[src/rtl/vote_tally_n.sv]
// N-candidate vote tally: saturating per-candidate counters, invalid-attempt count and a
// one-candidate-per-cycle winner search on close. Define VOTE_TIE_DETECT_EN to drive tie.
module vote_tally_n #(
  parameter  int NCAND = 4,
  parameter  int CW    = 8,
  localparam int IW    = $clog2(NCAND),
  localparam int TW    = CW + IW
) (
  input  logic             clk,
  input  logic             rst,
  input  logic [NCAND-1:0] voter,
  input  logic             confirm,
  input  logic [1:0]       mode,
  input  logic [IW-1:0]    rd_sel,
  output logic [CW-1:0]    rd_count,
  output logic [TW-1:0]    total,
  output logic [CW-1:0]    invalid_cnt,
  output logic             accepted,
  output logic             overflow,
  output logic             busy,
  output logic             winner_valid,
  output logic [NCAND-1:0] winner,
  output logic [IW-1:0]    winner_idx,
  output logic             tie
);
  localparam logic [1:0]  MODE_VOTE  = 2'b00;
  localparam logic [1:0]  MODE_CLOSE = 2'b01;
  localparam logic [1:0]  MODE_CLEAR = 2'b10;
  localparam logic [IW:0] SCAN_END   = (IW+1)'(NCAND);

  typedef enum logic [1:0] {S_VOTE, S_TALLY, S_DONE} state_t;

  state_t            state_reg, state_next;
  logic [CW-1:0]     cnt_reg [NCAND];
  logic [TW-1:0]     total_reg;
  logic [CW-1:0]     invalid_reg;
  logic              confirm_d_reg;
  logic              accepted_reg;
  logic              overflow_reg;
  logic [IW:0]       scan_reg;
  logic [IW-1:0]     best_idx_reg;
  logic [CW-1:0]     best_val_reg;
  logic [NCAND-1:0]  winner_reg;
  logic [IW-1:0]     winner_idx_reg;
`ifdef VOTE_TIE_DETECT_EN
  logic              tie_r_reg;
  logic              tie_out_reg;
`endif

  logic              rise;
  logic              is_onehot;
  logic [IW-1:0]     vote_idx;
  logic [CW-1:0]     sel_cnt;
  logic [CW-1:0]     scan_cnt;

  assign rise      = confirm & ~confirm_d_reg;
  assign is_onehot = (voter != '0) && ((voter & (voter - 1'b1)) == '0);
  assign sel_cnt   = cnt_reg[vote_idx];
  assign scan_cnt  = cnt_reg[scan_reg[IW-1:0]];

  always_comb begin
    vote_idx = '0;
    for (int i = 0; i < NCAND; i++) begin
      if (voter[i]) vote_idx = i[IW-1:0];
    end
  end

  always_ff @(posedge clk or posedge rst) begin
    if (rst) state_reg <= S_VOTE;
    else     state_reg <= state_next;
  end

  always_comb begin
    state_next = state_reg;
    if (mode == MODE_CLEAR) begin
      state_next = S_VOTE;
    end else begin
      case (state_reg)
        S_VOTE:  if (mode == MODE_CLOSE) state_next = S_TALLY;
        S_TALLY: if (scan_reg == SCAN_END) state_next = S_DONE;
        S_DONE:  if (mode == MODE_VOTE) state_next = S_VOTE;
        default: state_next = S_VOTE;
      endcase
    end
  end

  always_ff @(posedge clk or posedge rst) begin
    if (rst) begin
      for (int i = 0; i < NCAND; i++) cnt_reg[i] <= '0;
      total_reg      <= '0;
      invalid_reg    <= '0;
      confirm_d_reg  <= 1'b0;
      accepted_reg   <= 1'b0;
      overflow_reg   <= 1'b0;
      scan_reg       <= '0;
      best_idx_reg   <= '0;
      best_val_reg   <= '0;
      winner_reg     <= '0;
      winner_idx_reg <= '0;
`ifdef VOTE_TIE_DETECT_EN
      tie_r_reg      <= 1'b0;
      tie_out_reg    <= 1'b0;
`endif
    end else begin
      confirm_d_reg <= confirm;
      accepted_reg  <= 1'b0;
      if (mode == MODE_CLEAR) begin
        for (int i = 0; i < NCAND; i++) cnt_reg[i] <= '0;
        total_reg      <= '0;
        invalid_reg    <= '0;
        overflow_reg   <= 1'b0;
        winner_reg     <= '0;
        winner_idx_reg <= '0;
`ifdef VOTE_TIE_DETECT_EN
        tie_out_reg    <= 1'b0;
`endif
      end else begin
        case (state_reg)
          S_VOTE: begin
            if (mode == MODE_VOTE && rise) begin
              if (is_onehot && sel_cnt != '1) begin
                cnt_reg[vote_idx] <= sel_cnt + 1'b1;
                total_reg         <= total_reg + 1'b1;
                accepted_reg      <= 1'b1;
              end else begin
                // A vote for a saturated candidate is rejected like a malformed one.
                if (is_onehot) overflow_reg <= 1'b1;
                if (invalid_reg != '1) invalid_reg <= invalid_reg + 1'b1;
              end
            end else if (mode == MODE_CLOSE) begin
              best_idx_reg <= '0;
              best_val_reg <= cnt_reg[0];
              scan_reg     <= (IW+1)'(1);
`ifdef VOTE_TIE_DETECT_EN
              tie_r_reg    <= 1'b0;
`endif
            end
          end
          S_TALLY: begin
            if (scan_reg == SCAN_END) begin
              if (best_val_reg == '0) begin
                winner_reg     <= '0;
                winner_idx_reg <= '0;
`ifdef VOTE_TIE_DETECT_EN
                tie_out_reg    <= 1'b0;
`endif
              end else begin
                winner_reg     <= {{(NCAND-1){1'b0}}, 1'b1} << best_idx_reg;
                winner_idx_reg <= best_idx_reg;
`ifdef VOTE_TIE_DETECT_EN
                tie_out_reg    <= tie_r_reg;
`endif
              end
            end else begin
              // Strict greater-than keeps the lowest index on equal counts.
              if (scan_cnt > best_val_reg) begin
                best_val_reg <= scan_cnt;
                best_idx_reg <= scan_reg[IW-1:0];
`ifdef VOTE_TIE_DETECT_EN
                tie_r_reg    <= 1'b0;
              end else if (scan_cnt == best_val_reg && scan_cnt != '0) begin
                tie_r_reg    <= 1'b1;
`endif
              end
              scan_reg <= scan_reg + 1'b1;
            end
          end
          S_DONE: begin
            if (mode == MODE_VOTE) begin
              winner_reg     <= '0;
              winner_idx_reg <= '0;
`ifdef VOTE_TIE_DETECT_EN
              tie_out_reg    <= 1'b0;
`endif
            end
          end
          default: ;
        endcase
      end
    end
  end

  assign rd_count     = ({1'b0, rd_sel} < SCAN_END) ? cnt_reg[rd_sel] : '0;
  assign total        = total_reg;
  assign invalid_cnt  = invalid_reg;
  assign accepted     = accepted_reg;
  assign overflow     = overflow_reg;
  assign busy         = (state_reg == S_TALLY);
  assign winner_valid = (state_reg == S_DONE);
  assign winner       = winner_reg;
  assign winner_idx   = winner_idx_reg;
`ifdef VOTE_TIE_DETECT_EN
  assign tie          = tie_out_reg;
`else
  assign tie          = 1'b0;
`endif

endmodule

[config.mk]
export PLATFORM = asap7
export DESIGN_NAME = vote_tally_n
export DESIGN_NICKNAME = d
export VERILOG_FILES = /design/src/rtl/vote_tally_n.sv
export SDC_FILE = /design/constraint.sdc
export NUM_CORES = 1
export LEC_CHECK = 0
export BUFFER_PORTS_ARGS = -buffer_cell BUFx2_ASAP7_75t_R
export CAP_MARGIN = 20
export CORE_AREA = 2 2 13.7 13.9
export CORNER = BC
export DETAILED_ROUTE_END_ITERATION = 7
export DIE_AREA = 0 0 15.7 15.9
export GPL_ROUTABILITY_DRIVEN = 1
export GPL_TIMING_DRIVEN = 0
export PLACE_DENSITY_LB_ADDON = 0.05
export SYNTH_ARGS = -nofsm -noshare
export SYNTH_HDL_FRONTEND = slang
export SYNTH_SLANG_ARGS = --single-unit
[constraint.sdc]
# times in ps, capacitances in fF
create_clock -name clk -period 290 [get_ports clk]
set_clock_uncertainty 20 [all_clocks]
set_input_delay 14.5 -clock clk [delete_from_list [all_inputs] [get_ports clk]]
set_output_delay 14.5 -clock clk [all_outputs]
set_load 1 [all_outputs]
[asap7_excerpts/config.mk]
# Some lines of asap7/config.mk
# The design's config.mk overrides what is set with ?=.
export DONT_USE_CELLS          = *x1p*_ASAP7* *xp*_ASAP7*
export DONT_USE_CELLS          += SDF* ICG*
export IO_PLACER_H             ?= M4
export IO_PLACER_V             ?= M5
export PLACE_DENSITY ?= 0.60
export MIN_ROUTING_LAYER       ?= M2
export MIN_CLK_ROUTING_LAYER   ?= M4
export MAX_ROUTING_LAYER       ?= M7
[asap7_excerpts/tech.lef]
# Some lines of asap7/lef/asap7_tech_1x_201209.lef
LAYER M1
  TYPE ROUTING ;
  DIRECTION VERTICAL ;
  PITCH 0.036 ;
  WIDTH 0.018 ;
END M1
LAYER M2
  TYPE ROUTING ;
  DIRECTION HORIZONTAL ;
  WIDTH 0.018 ;
  PITCH 0.045 0.036 ;
END M2
LAYER M3
  TYPE ROUTING ;
  DIRECTION VERTICAL ;
  PITCH 0.036 ;
  WIDTH 0.018 ;
END M3
LAYER M4
  TYPE ROUTING ;
  DIRECTION HORIZONTAL ;
  PITCH 0.048 ;
  WIDTH 0.024 ;
END M4
LAYER M5
  TYPE ROUTING ;
  DIRECTION VERTICAL ;
  PITCH 0.048 ;
  WIDTH 0.024 ;
END M5
LAYER M6
  TYPE ROUTING ;
  DIRECTION HORIZONTAL ;
  PITCH 0.064 ;
  WIDTH 0.032 ;
END M6
LAYER M7
  TYPE ROUTING ;
  DIRECTION VERTICAL ;
  PITCH 0.064 ;
  WIDTH 0.032 ;
  TYPE ROUTING ;
  DIRECTION VERTICAL ;
END M7
# Some lines of asap7/lef/asap7sc7p5t_28_R_1x_220121a.lef
SITE asap7sc7p5t
  CLASS CORE ;
  SIZE 0.054 BY 0.270 ;
END asap7sc7p5t
[asap7_excerpts/setRC.tcl]
# Some lines of asap7/setRC.tcl
# kohm/um and fF/um, for estimates until the routed wires are extracted.
set_layer_rc -layer M2 -resistance 4.62311E-02 -capacitance 1.84542E-01
set_layer_rc -layer M3 -resistance 3.63251E-02 -capacitance 1.53955E-01
set_layer_rc -layer M4 -resistance 2.03083E-02 -capacitance 1.89434E-01
set_layer_rc -layer M5 -resistance 1.93005E-02 -capacitance 1.71593E-01
set_layer_rc -layer M6 -resistance 1.18619E-02 -capacitance 1.76146E-01
set_layer_rc -layer M7 -resistance 1.25311E-02 -capacitance 1.47030E-01
set_wire_rc -signal -resistance 3.23151E-02 -capacitance 1.73323E-01
set_wire_rc -clock -resistance 5.13971E-02 -capacitance 1.44549E-01
[asap7_excerpts/cells.lib]
/* An excerpt, not the whole library; the values are those that the flow read. It holds, for a
   selection of cell families, the type with the most total area after synthesis. Some cells of the
   worst setup path after layout are included. Delay tables are given for some arcs of that path.
   Where several tables fit an arc's edges, the slowest sets its delay; tables that set no delay on
   this path are left out. The other tables are samples, cut to their first index points. Units and
   nominal conditions, the same in each file, are given once. Everything else is left out. */
/* asap7/lib/NLDM/asap7sc7p5t_AO_RVT_FF_nldm_211120.lib.gz */
library (asap7sc7p5t_AO_RVT_FF_nldm_211120) {
  delay_model : table_lookup;
  capacitive_load_unit (1,ff);
  leakage_power_unit : "1pW";
  time_unit : "1ps";
  voltage_unit : "1V";
  nom_temperature : 0;
  nom_voltage : 0.77;
  operating_conditions (PVT_0P77V_0C) {
    process : 1;
    temperature : 0;
    voltage : 0.77;
  }
  lu_table_template (delay_template_7x7_x1) {
    variable_1 : input_net_transition;
    variable_2 : total_output_net_capacitance;
  }
  cell (AOI21x1_ASAP7_75t_R) {
    area : 0.11664;
    pin (Y) {
      direction : output;
      function : "(!A1 * !B) + (!A2 * !B)";
      timing () {
        related_pin : "B";
        timing_sense : negative_unate;
        timing_type : combinational;
        when : "(A1 * !A2)";
        cell_rise (delay_template_7x7_x1) {
          index_1 ("5, 10, 20, 40, 80, 160, 320");
          index_2 ("0.36, 0.72, 1.44, 2.88, 5.76, 11.52, 23.04");
          values ( \
            "6.58224, 7.57425, 9.47029, 13.229, 20.5693, 35.1955, 64.3612", \
            "8.05003, 9.04459, 10.9626, 14.6989, 22.0752, 36.696, 65.8836", \
            "10.1169, 11.4443, 13.8547, 17.8818, 25.2913, 39.8242, 68.9943", \
            "12.9424, 14.6526, 17.8209, 23.0963, 31.6689, 46.3363, 75.462", \
            "16.785, 19.029, 23.0274, 29.9133, 41.2563, 59.0409, 88.1461", \
            "22.3696, 25.2988, 30.3598, 39.3327, 54.1722, 77.5126, 113.554", \
            "30.5717, 34.2711, 40.972, 52.4448, 71.599, 102.22, 149.492" \
          );
        }
      }
    }
    pin (A1) {
      direction : input;
      capacitance : 1.23979;
    }
    pin (A2) {
      direction : input;
      capacitance : 1.08977;
    }
    pin (B) {
      direction : input;
      capacitance : 1.24162;
    }
  }
}
/* asap7/lib/NLDM/asap7sc7p5t_OA_RVT_FF_nldm_211120.lib.gz */
library (asap7sc7p5t_OA_RVT_FF_nldm_211120) {
  cell (OA211x2_ASAP7_75t_R) {
    area : 0.11664;
    leakage_power () {
      value : 109.87;
    }
    pin (Y) {
      direction : output;
      function : "(A1 * B * C) + (A2 * B * C)";
    }
    pin (A1) {
      direction : input;
      capacitance : 0.541166;
    }
    pin (A2) {
      direction : input;
      capacitance : 0.570419;
    }
    pin (B) {
      direction : input;
      capacitance : 0.437017;
    }
    pin (C) {
      direction : input;
      capacitance : 0.447261;
    }
  }
}
/* asap7/lib/NLDM/asap7sc7p5t_SIMPLE_RVT_FF_nldm_211120.lib.gz */
library (asap7sc7p5t_SIMPLE_RVT_FF_nldm_250407) {
  cell (NAND2x1_ASAP7_75t_R) {
    area : 0.08748;
    cell_leakage_power : 73.0228;
    leakage_power () {
      value : 73.0228;
    }
    pin (Y) {
      direction : output;
      function : "(!A) + (!B)";
    }
    pin (A) {
      direction : input;
      capacitance : 1.07898;
    }
    pin (B) {
      direction : input;
      capacitance : 1.08055;
    }
  }
}
/* asap7/lib/NLDM/asap7sc7p5t_SEQ_RVT_FF_nldm_220123.lib */
library (asap7sc7p5t_SEQ_RVT_FF_nldm_220123) {
  lu_table_template (delay_template_7x7) {
    variable_1 : input_net_transition;
    variable_2 : total_output_net_capacitance;
  }
  power_lut_template (passive_power_template_7x1) {
    variable_1 : input_transition_time;
  }
  cell (DFFASRHQNx1_ASAP7_75t_R) {
    area : 0.37908;
    leakage_power () {
      value : 190.671;
    }
    pin (QN) {
      direction : output;
      function : "IQN";
      timing () {
        related_pin : "CLK";
        timing_sense : non_unate;
        timing_type : rising_edge;
        cell_rise (delay_template_7x7) {
          index_1 ("5, 10, 20, 40, 80, 160, 320");
          index_2 ("0.72, 1.44, 2.88, 5.76, 11.52, 23.04, 46.08");
          values ( \
            "36.9439, 40.4758, 46.3054, 55.9834, 72.4464, 103.23, 163.707", \
            "38.459, 42.001, 47.8334, 57.5094, 74.0094, 104.727, 165.441", \
            "41.1668, 44.7092, 50.5411, 60.2201, 76.7139, 107.432, 168.159", \
            "45.1073, 48.6359, 54.4694, 64.1477, 80.6348, 111.372, 172.001", \
            "50.24, 53.786, 59.6159, 69.2883, 85.7843, 116.456, 177.253", \
            "56.9003, 60.432, 66.263, 75.9417, 92.3965, 123.158, 183.723", \
            "64.9872, 68.507, 74.3301, 83.9773, 100.474, 131.281, 191.669" \
          );
        }
      }
    }
    pin (CLK) {
      direction : input;
      capacitance : 0.503152;
      internal_power () {
        when : "(!D * !RESETN * !SETN * !QN)";
        rise_power (passive_power_template_7x1) {
          index_1 ("5, 10, 20");
          values ( \
            "0.3345, 0.32966, 0.324972" \
          );
        }
      }
    }
    pin (D) {
      direction : input;
      capacitance : 0.623429;
    }
    pin (RESETN) {
      direction : input;
      capacitance : 0.802909;
    }
    pin (SETN) {
      direction : input;
      capacitance : 1.16446;
    }
    ff (IQN,IQNN) {
      clear : "!SETN";
      clocked_on : "CLK";
      next_state : "!D";
      preset : "!RESETN";
    }
  }
}
== Word-level counts from Yosys, hierarchy flattened ==
Index checks and enable logic that the tools add are counted.

* Add/sub/neg operators: 5
* Magnitude comparators: 5
* Eq/ne operators: 15
* Shift operators: 1
* Muxes and demuxes: 65
* Bitwise gates (word level): 7
* Reductions and logical operators: 23

{| class="wikitable"
|+ Operators with widths
! kind !! count
|-
| 32-bit 2-to-1 mux || 4
|-
| 8-bit 2-to-1 mux || 16
|-
| 8-bit binary-select mux with 2-bit select || 3
|-
| 10-bit 2-to-1 mux || 4
|-
| 32-bit bitwise mux || 1
|-
| 2-bit 2-to-1 mux || 13
|-
| 8-bit by 1-bit adder with 8-bit output, second input constant || 2
|-
| 8-bit demux with 2-bit select || 1
|-
| 4-bit 2-to-1 mux || 4
|-
| 8-bit inequality test, second input constant || 2
|-
| 8-bit case mux with 2 select lines || 1
|-
| 2-bit nonzero test || 6
|-
| 10-bit by 1-bit adder with 10-bit output, second input constant || 1
|-
| 1-bit 2-to-1 mux || 10
|-
| 3-bit >= comparator, second input constant || 3
|-
| 3-bit 2-to-1 mux || 3
|-
| 2-bit inverter with 3-bit output || 3
|-
| 3-bit AND reduction || 3
|-
| 8-bit > comparator || 1
|-
| 8-bit logical NOT || 1
|-
| 2-bit inequality test, second input constant || 4
|-
| 2-bit case mux with 2 select lines || 2
|-
| 4-bit case mux with 2 select lines || 1
|-
| 4-bit AND reduction || 2
|-
| other kinds (22) || 30
|}

* Bits in registers: 74
* Output and inout bits: 37

== Longest topological paths before layout ==
* Word-level depth: 13
* Mapped depth: 12
* Gate-level depth less buffers: 8

== Worst setup path after synthesis ==
No wires, ideal clock.

* Path kind: register to register
* Start point: register cnt_reg[16] (netlist bit)
* End point: register cnt_reg[16] (netlist bit)
* Library setup time: 14.7 ps
* Arrival: 260.2 ps
* Data required time: 255.3 ps
* Setup slack: -4.9 ps
* Cell stages (with the launch flop): 12
* Cells stage by stage: DFFASRHQNx1 -> NAND2x1 -> OA211x2 -> OA33x2 -> AND3x2 -> BUFx6f -> AO21x2 -> OR4x1 -> BUFx6f -> BUFx12f -> OAI21x1 -> OA21x2

* Longest elaborated chain between the ends: 9
* Elaborated cells on any way between the ends: 13

{| class="wikitable"
|+ Ends and longest elaborated chain
! what !! line !! source
|-
| start, declared || 34 || <nowiki>logic [CW-1:0] cnt_reg [NCAND];</nowiki>
|-
| start signal, assigned by index || 122 || <nowiki>cnt_reg[vote_idx] <= sel_cnt + 1'b1;</nowiki>
|-
| 8-bit binary-select mux with 2-bit select || 58 || <nowiki>assign sel_cnt = cnt_reg[vote_idx];</nowiki>
|-
| 8-bit 2-to-1 mux (not written as such) (2 in a row) || 58 ||
|-
| 8-bit by 1-bit adder with 8-bit output || 122 ||
|-
| 32-bit bitwise mux || 122 ||
|-
| 32-bit 2-to-1 mux || 121 || <nowiki>if (is_onehot && sel_cnt != '1) begin</nowiki>
|-
| 32-bit 2-to-1 mux || 120 || <nowiki>if (mode == MODE_VOTE && rise) begin</nowiki>
|-
| 32-bit 2-to-1 mux || 118 || <nowiki>case (state_reg)</nowiki>
|-
| 32-bit 2-to-1 mux || 107 || <nowiki>if (mode == MODE_CLEAR) begin</nowiki>
|}

Parallel ways exist; a longest one is shown, timed or not. The select of a mux whose other input is x is not followed.
A chain may end at the register's enable or synchronous reset.

== Final worst setup path ==
* Start point: register scan_reg[1]
* End point: register best_idx_reg[1]

* Longest elaborated chain between the ends: 7
* Elaborated cells on any way between the ends: 12

{| class="wikitable"
|+ Ends and longest elaborated chain
! what !! line !! source
|-
| start, declared || 40 || <nowiki>logic [IW:0] scan_reg;</nowiki>
|-
| start signal, assigned || 133 || <nowiki>scan_reg <= (IW+1)'(1);</nowiki>
|-
| start signal, assigned || 165 || <nowiki>scan_reg <= scan_reg + 1'b1;</nowiki>
|-
| 2-bit inverter with 3-bit output (not written as such) || 59 || <nowiki>assign scan_cnt = cnt_reg[scan_reg[IW-1:0]];</nowiki>
|-
| 8-bit binary-select mux with 2-bit select || 59 ||
|-
| 8-bit 2-to-1 mux (not written as such) (2 in a row) || 59 ||
|-
| 8-bit > comparator || 156 || <nowiki>if (scan_cnt > best_val_reg) begin</nowiki>
|-
| 2-bit by 1-bit inequality test with 1-bit output (no line) || - ||
|-
| 6-bit AND reduction (no line) || - ||
|-
| end signal, assigned || 158 || <nowiki>best_idx_reg <= scan_reg[IW-1:0];</nowiki>
|-
| end, declared || 41 || <nowiki>logic [IW-1:0] best_idx_reg;</nowiki>
|}

Parallel ways exist; a longest one is shown, timed or not. The select of a mux whose other input is x is not followed.

== The excerpt's cells in the synthesized netlist ==
{| class="wikitable"
|+ Cells by type
! library cell !! count !! area (µm²)
|-
| DFFASRHQNx1 || 74 || 28.052
|-
| NAND2x1 || 50 || 4.374
|-
| OA211x2 || 36 || 4.199
|-
| AOI21x1 || 15 || 1.750
|-
| types not in the excerpt (35) || 377 || 35.109
|-
| all cells || 552 || 73.483
|}

== Cell delays on the worst setup path of the routed design ==
Loads are pin plus wire capacitance. Wire resistance can move a delay away from a plain table lookup.

* Path kind: register to register
* Launch clock arrival: 47.8 ps

{| class="wikitable"
|+ Arcs
! library cell !! timing arc !! edges !! input wire delay (ps) !! input transition (ps) !! load capacitance (fF) !! arc delay (ps)
|-
| DFFASRHQNx1 || CLK to QN || rise to rise || 0.0 || 18.8 || 2.43 || 48.3
|-
| BUFx6f || A to Y || rise to rise || 0.3 || 25.0 || 7.09 || 18.1
|-
| BUFx6f || A to Y || rise to rise || 0.6 || 11.6 || 5.00 || 14.1
|-
| NAND2x1 || A to Y || rise to fall || 0.6 || 9.1 || 0.66 || 6.2
|-
| OA211x2 || B to Y || fall to fall || 0.1 || 11.3 || 2.48 || 29.5
|-
| NOR2x1 || A to Y || fall to rise || 0.3 || 14.0 || 1.83 || 11.9
|-
| XNOR2x2 || B to Y || rise to fall || 0.1 || 15.5 || 2.49 || 28.6
|-
| OA211x2 || B to Y || fall to fall || 0.2 || 12.0 || 0.70 || 26.3
|-
| AO221x1 || A1 to Y || fall to fall || 0.1 || 9.3 || 2.64 || 27.3
|-
| BUFx6f || A to Y || fall to fall || 0.2 || 18.5 || 5.34 || 17.1
|-
| OA211x2 || B to Y || fall to fall || 0.1 || 8.6 || 1.57 || 26.9
|-
| AOI21x1 || B to Y || fall to rise || 0.2 || 11.5 || 0.86 || 9.8
|}

* Arrival: 314.6 ps
* Data required time: 306.6 ps
* Setup slack: -8.1 ps

==> flow_metrics.tcl <==
set metrics [dict create \
    status "finished with violations" \
    violations "negative setup slack" \
    yosys.cell_types.count 39 \
    viasPerCell 7.04 \
    post-synth-top-area-cell "DFFASRHQNx1" \
    clkTransAtPathRegs_ps 19 \
    nNetsFinal 729 \
    critPathLaunchType "flop" \
    place_inst 757 \
    wl_per_cell_um 2.00 \
    dr.first_iter.drc_count 172 \
    cts.sinks 74 \
    core_area_um2 135 \
    layout.cells.non_filler 809 \
    syn_area_per_cell_um2 0.133 \
    p_leak_uw 0.0527 \
    synth-seq-cells 74 \
    setup_viol 10 \
    r2r_slack_ps -8 \
    cts_made_buffers 9 \
    hold_start "voter[3]" \
    n_antenna_cell 0 \
    layout_commonest_cell "BUFx2" \
    setup_ws_ps -8.08 \
    routed_wl_um 1620 \
    min_period_ps 298 \
    worstSetupPathType "reg2reg" \
    grt_pass1_vias 5080 \
    powerDensity_nw_per_um2 15200 \
    drive_gt1_frac 0.379 \
    maxSlewHeadroom 0.700 \
    crit_chain "BUFx6f -> BUFx6f -> NAND2x1 -> OA211x2 -> NOR2x1 -> XNOR2x2 -> OA211x2 -> AO221x1 -> BUFx6f -> OA211x2 -> AOI21x1" \
    vias 5694 \
    num_rows 43 \
    die_x_um 15.7 \
    grt_pass1_wl_um 2570 \
    grt_overflow 0 \
    ys_warn_count 1 \
    drc_errors 0 \
    holdPathEnd "cnt_reg[16]" \
    max_stage_delay_ps 48 \
    cp_top_family "compound AO/OA/AOI/OAI gates" \
    largest_register_ff_count 32 \
    post-dp-hpwl_um 1230 \
    synth_area_um2 73.5 \
    cts-root-buf "BUFx4" \
    hp-class "in2reg" \
    ys.flop_type "DFFASRHQNx1" \
    yosysSeqAreaShare 0.382 \
    grt_max_degree 38 \
    final_cell_mix "BUFx2 (76), DFFASRHQNx1 (74), TIEHIx1 (74)" \
    reg2reg_depth 11 \
    fmaxAchievable_mhz 3350 \
    place_congestion 0.573 \
    final-max-slew-violation-count 0 \
    dieHeight_um 15.9 \
    cp.arrival_ps 315 \
    cts_buffer_depth 2 \
    worstPathRequired_ps 307 \
    maxCapViolations 0 \
    tightest_slew_ps 95.9 \
    dr.pass1.iters 4 \
    track_usage 0.0793 \
    area_growth_pct 20.4 \
    rsz0062_at_grt "yes" \
    reg2reg_from "scan_reg[1]" \
    die_area_um2 250 \
    place_ws_ps -19.0 \
    num_io_pins 48 \
    setup-tns-final_ps -24.2 \
    synth_cells 552 \
    initial_utilization 0.545 \
    crit_buf_inv 3 \
    htreeDepth 3 \
    ant_nets 0 \
    clk_latency_ps 48 \
    vdd_ir_drop_max_mv 4.70 \
    async_reset_ff_frac 1.00 \
    end_kind "flop" \
    r2r_end "best_idx_reg[1]" \
    fill_cells 738 \
    holdPathStages 4 \
    hold_viol 0 \
    cp_slowest_cell "DFFASRHQNx1" \
    cp_max_fo 6 \
    port_buffers 45 \
    cts_tree "done" \
    period_share 1.03 \
    synth_top_area_share 0.382 \
    ys_top_cells_by_area "DFFASRHQNx1 (38%), NAND2x1 (6.0%), OA211x2 (5.7%), OA21x2 (5.6%), OAI21x1 (5.6%)" \
]
[metal layers]
layer  vias to the layer above  track usage  wire length, µm
M7                           -            0                0
M6                           0            0                0
M5                           0       0.0248               60
M4                          52       0.0185              144
M3                         345        0.163              810
M2                        3167        0.178              603
M1                        2130            -                -
[through the flow]
stage,util,power (µW),area [µm²],hold WS [ps]
after floorplan,-,938,76.8,-15.5
after global placement,0.613,1000,82.6,-2.16
after detailed placement,0.615,1020,83.0,-1.94
after CTS,0.654,1340,88.2,0.601
after global routing,0.656,1390,88.4,1.80
final,0.656,1350,88.4,3.63
[worst max-delay path by stage]
stage | startpoint | endpoint | slack [ps] | depth (start not counted)
final | scan_reg[1] | best_idx_reg[1] | -8 | 11
after global routing | scan_reg[0] | best_idx_reg[1] | -14 | 10
after CTS | scan_reg[1] | best_idx_reg[1] | -5 | 11
after detailed placement | scan_reg[0] | best_idx_reg[1] | -19 | 10
after global placement | cnt_reg[16] | cnt_reg[23] | -19 | 11
after floorplan | cnt_reg[16] | cnt_reg[16] | -3 | 11
[cells in the mapped netlist, types with 2 or more instances]
cell and n:
BUFx6f 5, OA21x2 40, NAND2x1 50, OR4x1 9, INVx1 72, AOI21x1 15
AND5x1 2, BUFx2 17, NOR2x1 22, OA211x2 36, XOR2x2 3, XNOR2x1 3
OR5x1 3, AND4x1 5, AND3x1 28, AO32x1 3, BUFx12f 2, AO221x1 7
DFFASRHQNx1 74, AND2x2 23, OR2x2 9, XNOR2x2 15, OAI21x1 35, BUFx3 11
OR3x1 7, MAJx2 2, AO21x1 37, NOR3x1 2, OAI22x1 5
[worst min-delay path: stages]
cell	delay, ps
BUFx2	15
AND2x2	17
NOR3x1	17
OA21x2	20
[what timing repair did]
| item | in CTS | in global routing |
|---|---|---|
| pin swaps | 10 | 4 |
| gates resized for setup | 12 | 0 |
| hold buffers | 15 | 0 |
| endpoints found under the setup margin | 49 | 11 |
| cloned | 1 | 0 |
| endpoints found under the hold margin | 52 | 0 |
| setup buffers | 19 | 3 |
[cells by family after synthesis]
| family | Yosys count | synth area share |
|---|---|---|
| flip-flops | 74 | 0.382 |
| other | 2 | 0.00119 |
| AND/OR/NAND/NOR | 164 | 0.205 |
| AO/OA/AOI/OAI | 181 | 0.271 |
| XOR/XNOR | 21 | 0.0464 |
| buffers and inverters | 108 | 0.0915 |
| adder cells (fa/ha/maj) | 2 | 0.00357 |
[power by group]
group	switching (µW)	internal (µW)
logic	338	354
clock network	147	127
registers	63.4	318
total	548	798
[area by class of cell]
class / instances / area (µm²) / share of cell area
timing repair buffer: 84 / 7.16 / 0.0809
multi-input combinational: 368 / 38.9 / 0.440
sequential: 74 / 28.1 / 0.317
clock inverter: 4 / 0.379 / 0.00429
inverter: 72 / 3.16 / 0.0358
tie: 75 / 3.28 / 0.0371
clock buffer: 12 / 1.40 / 0.0158
buffer: 34 / 3.59 / 0.0406
tap: 86 / 2.51 / 0.0284
Power figures use the tool's default switching activity.
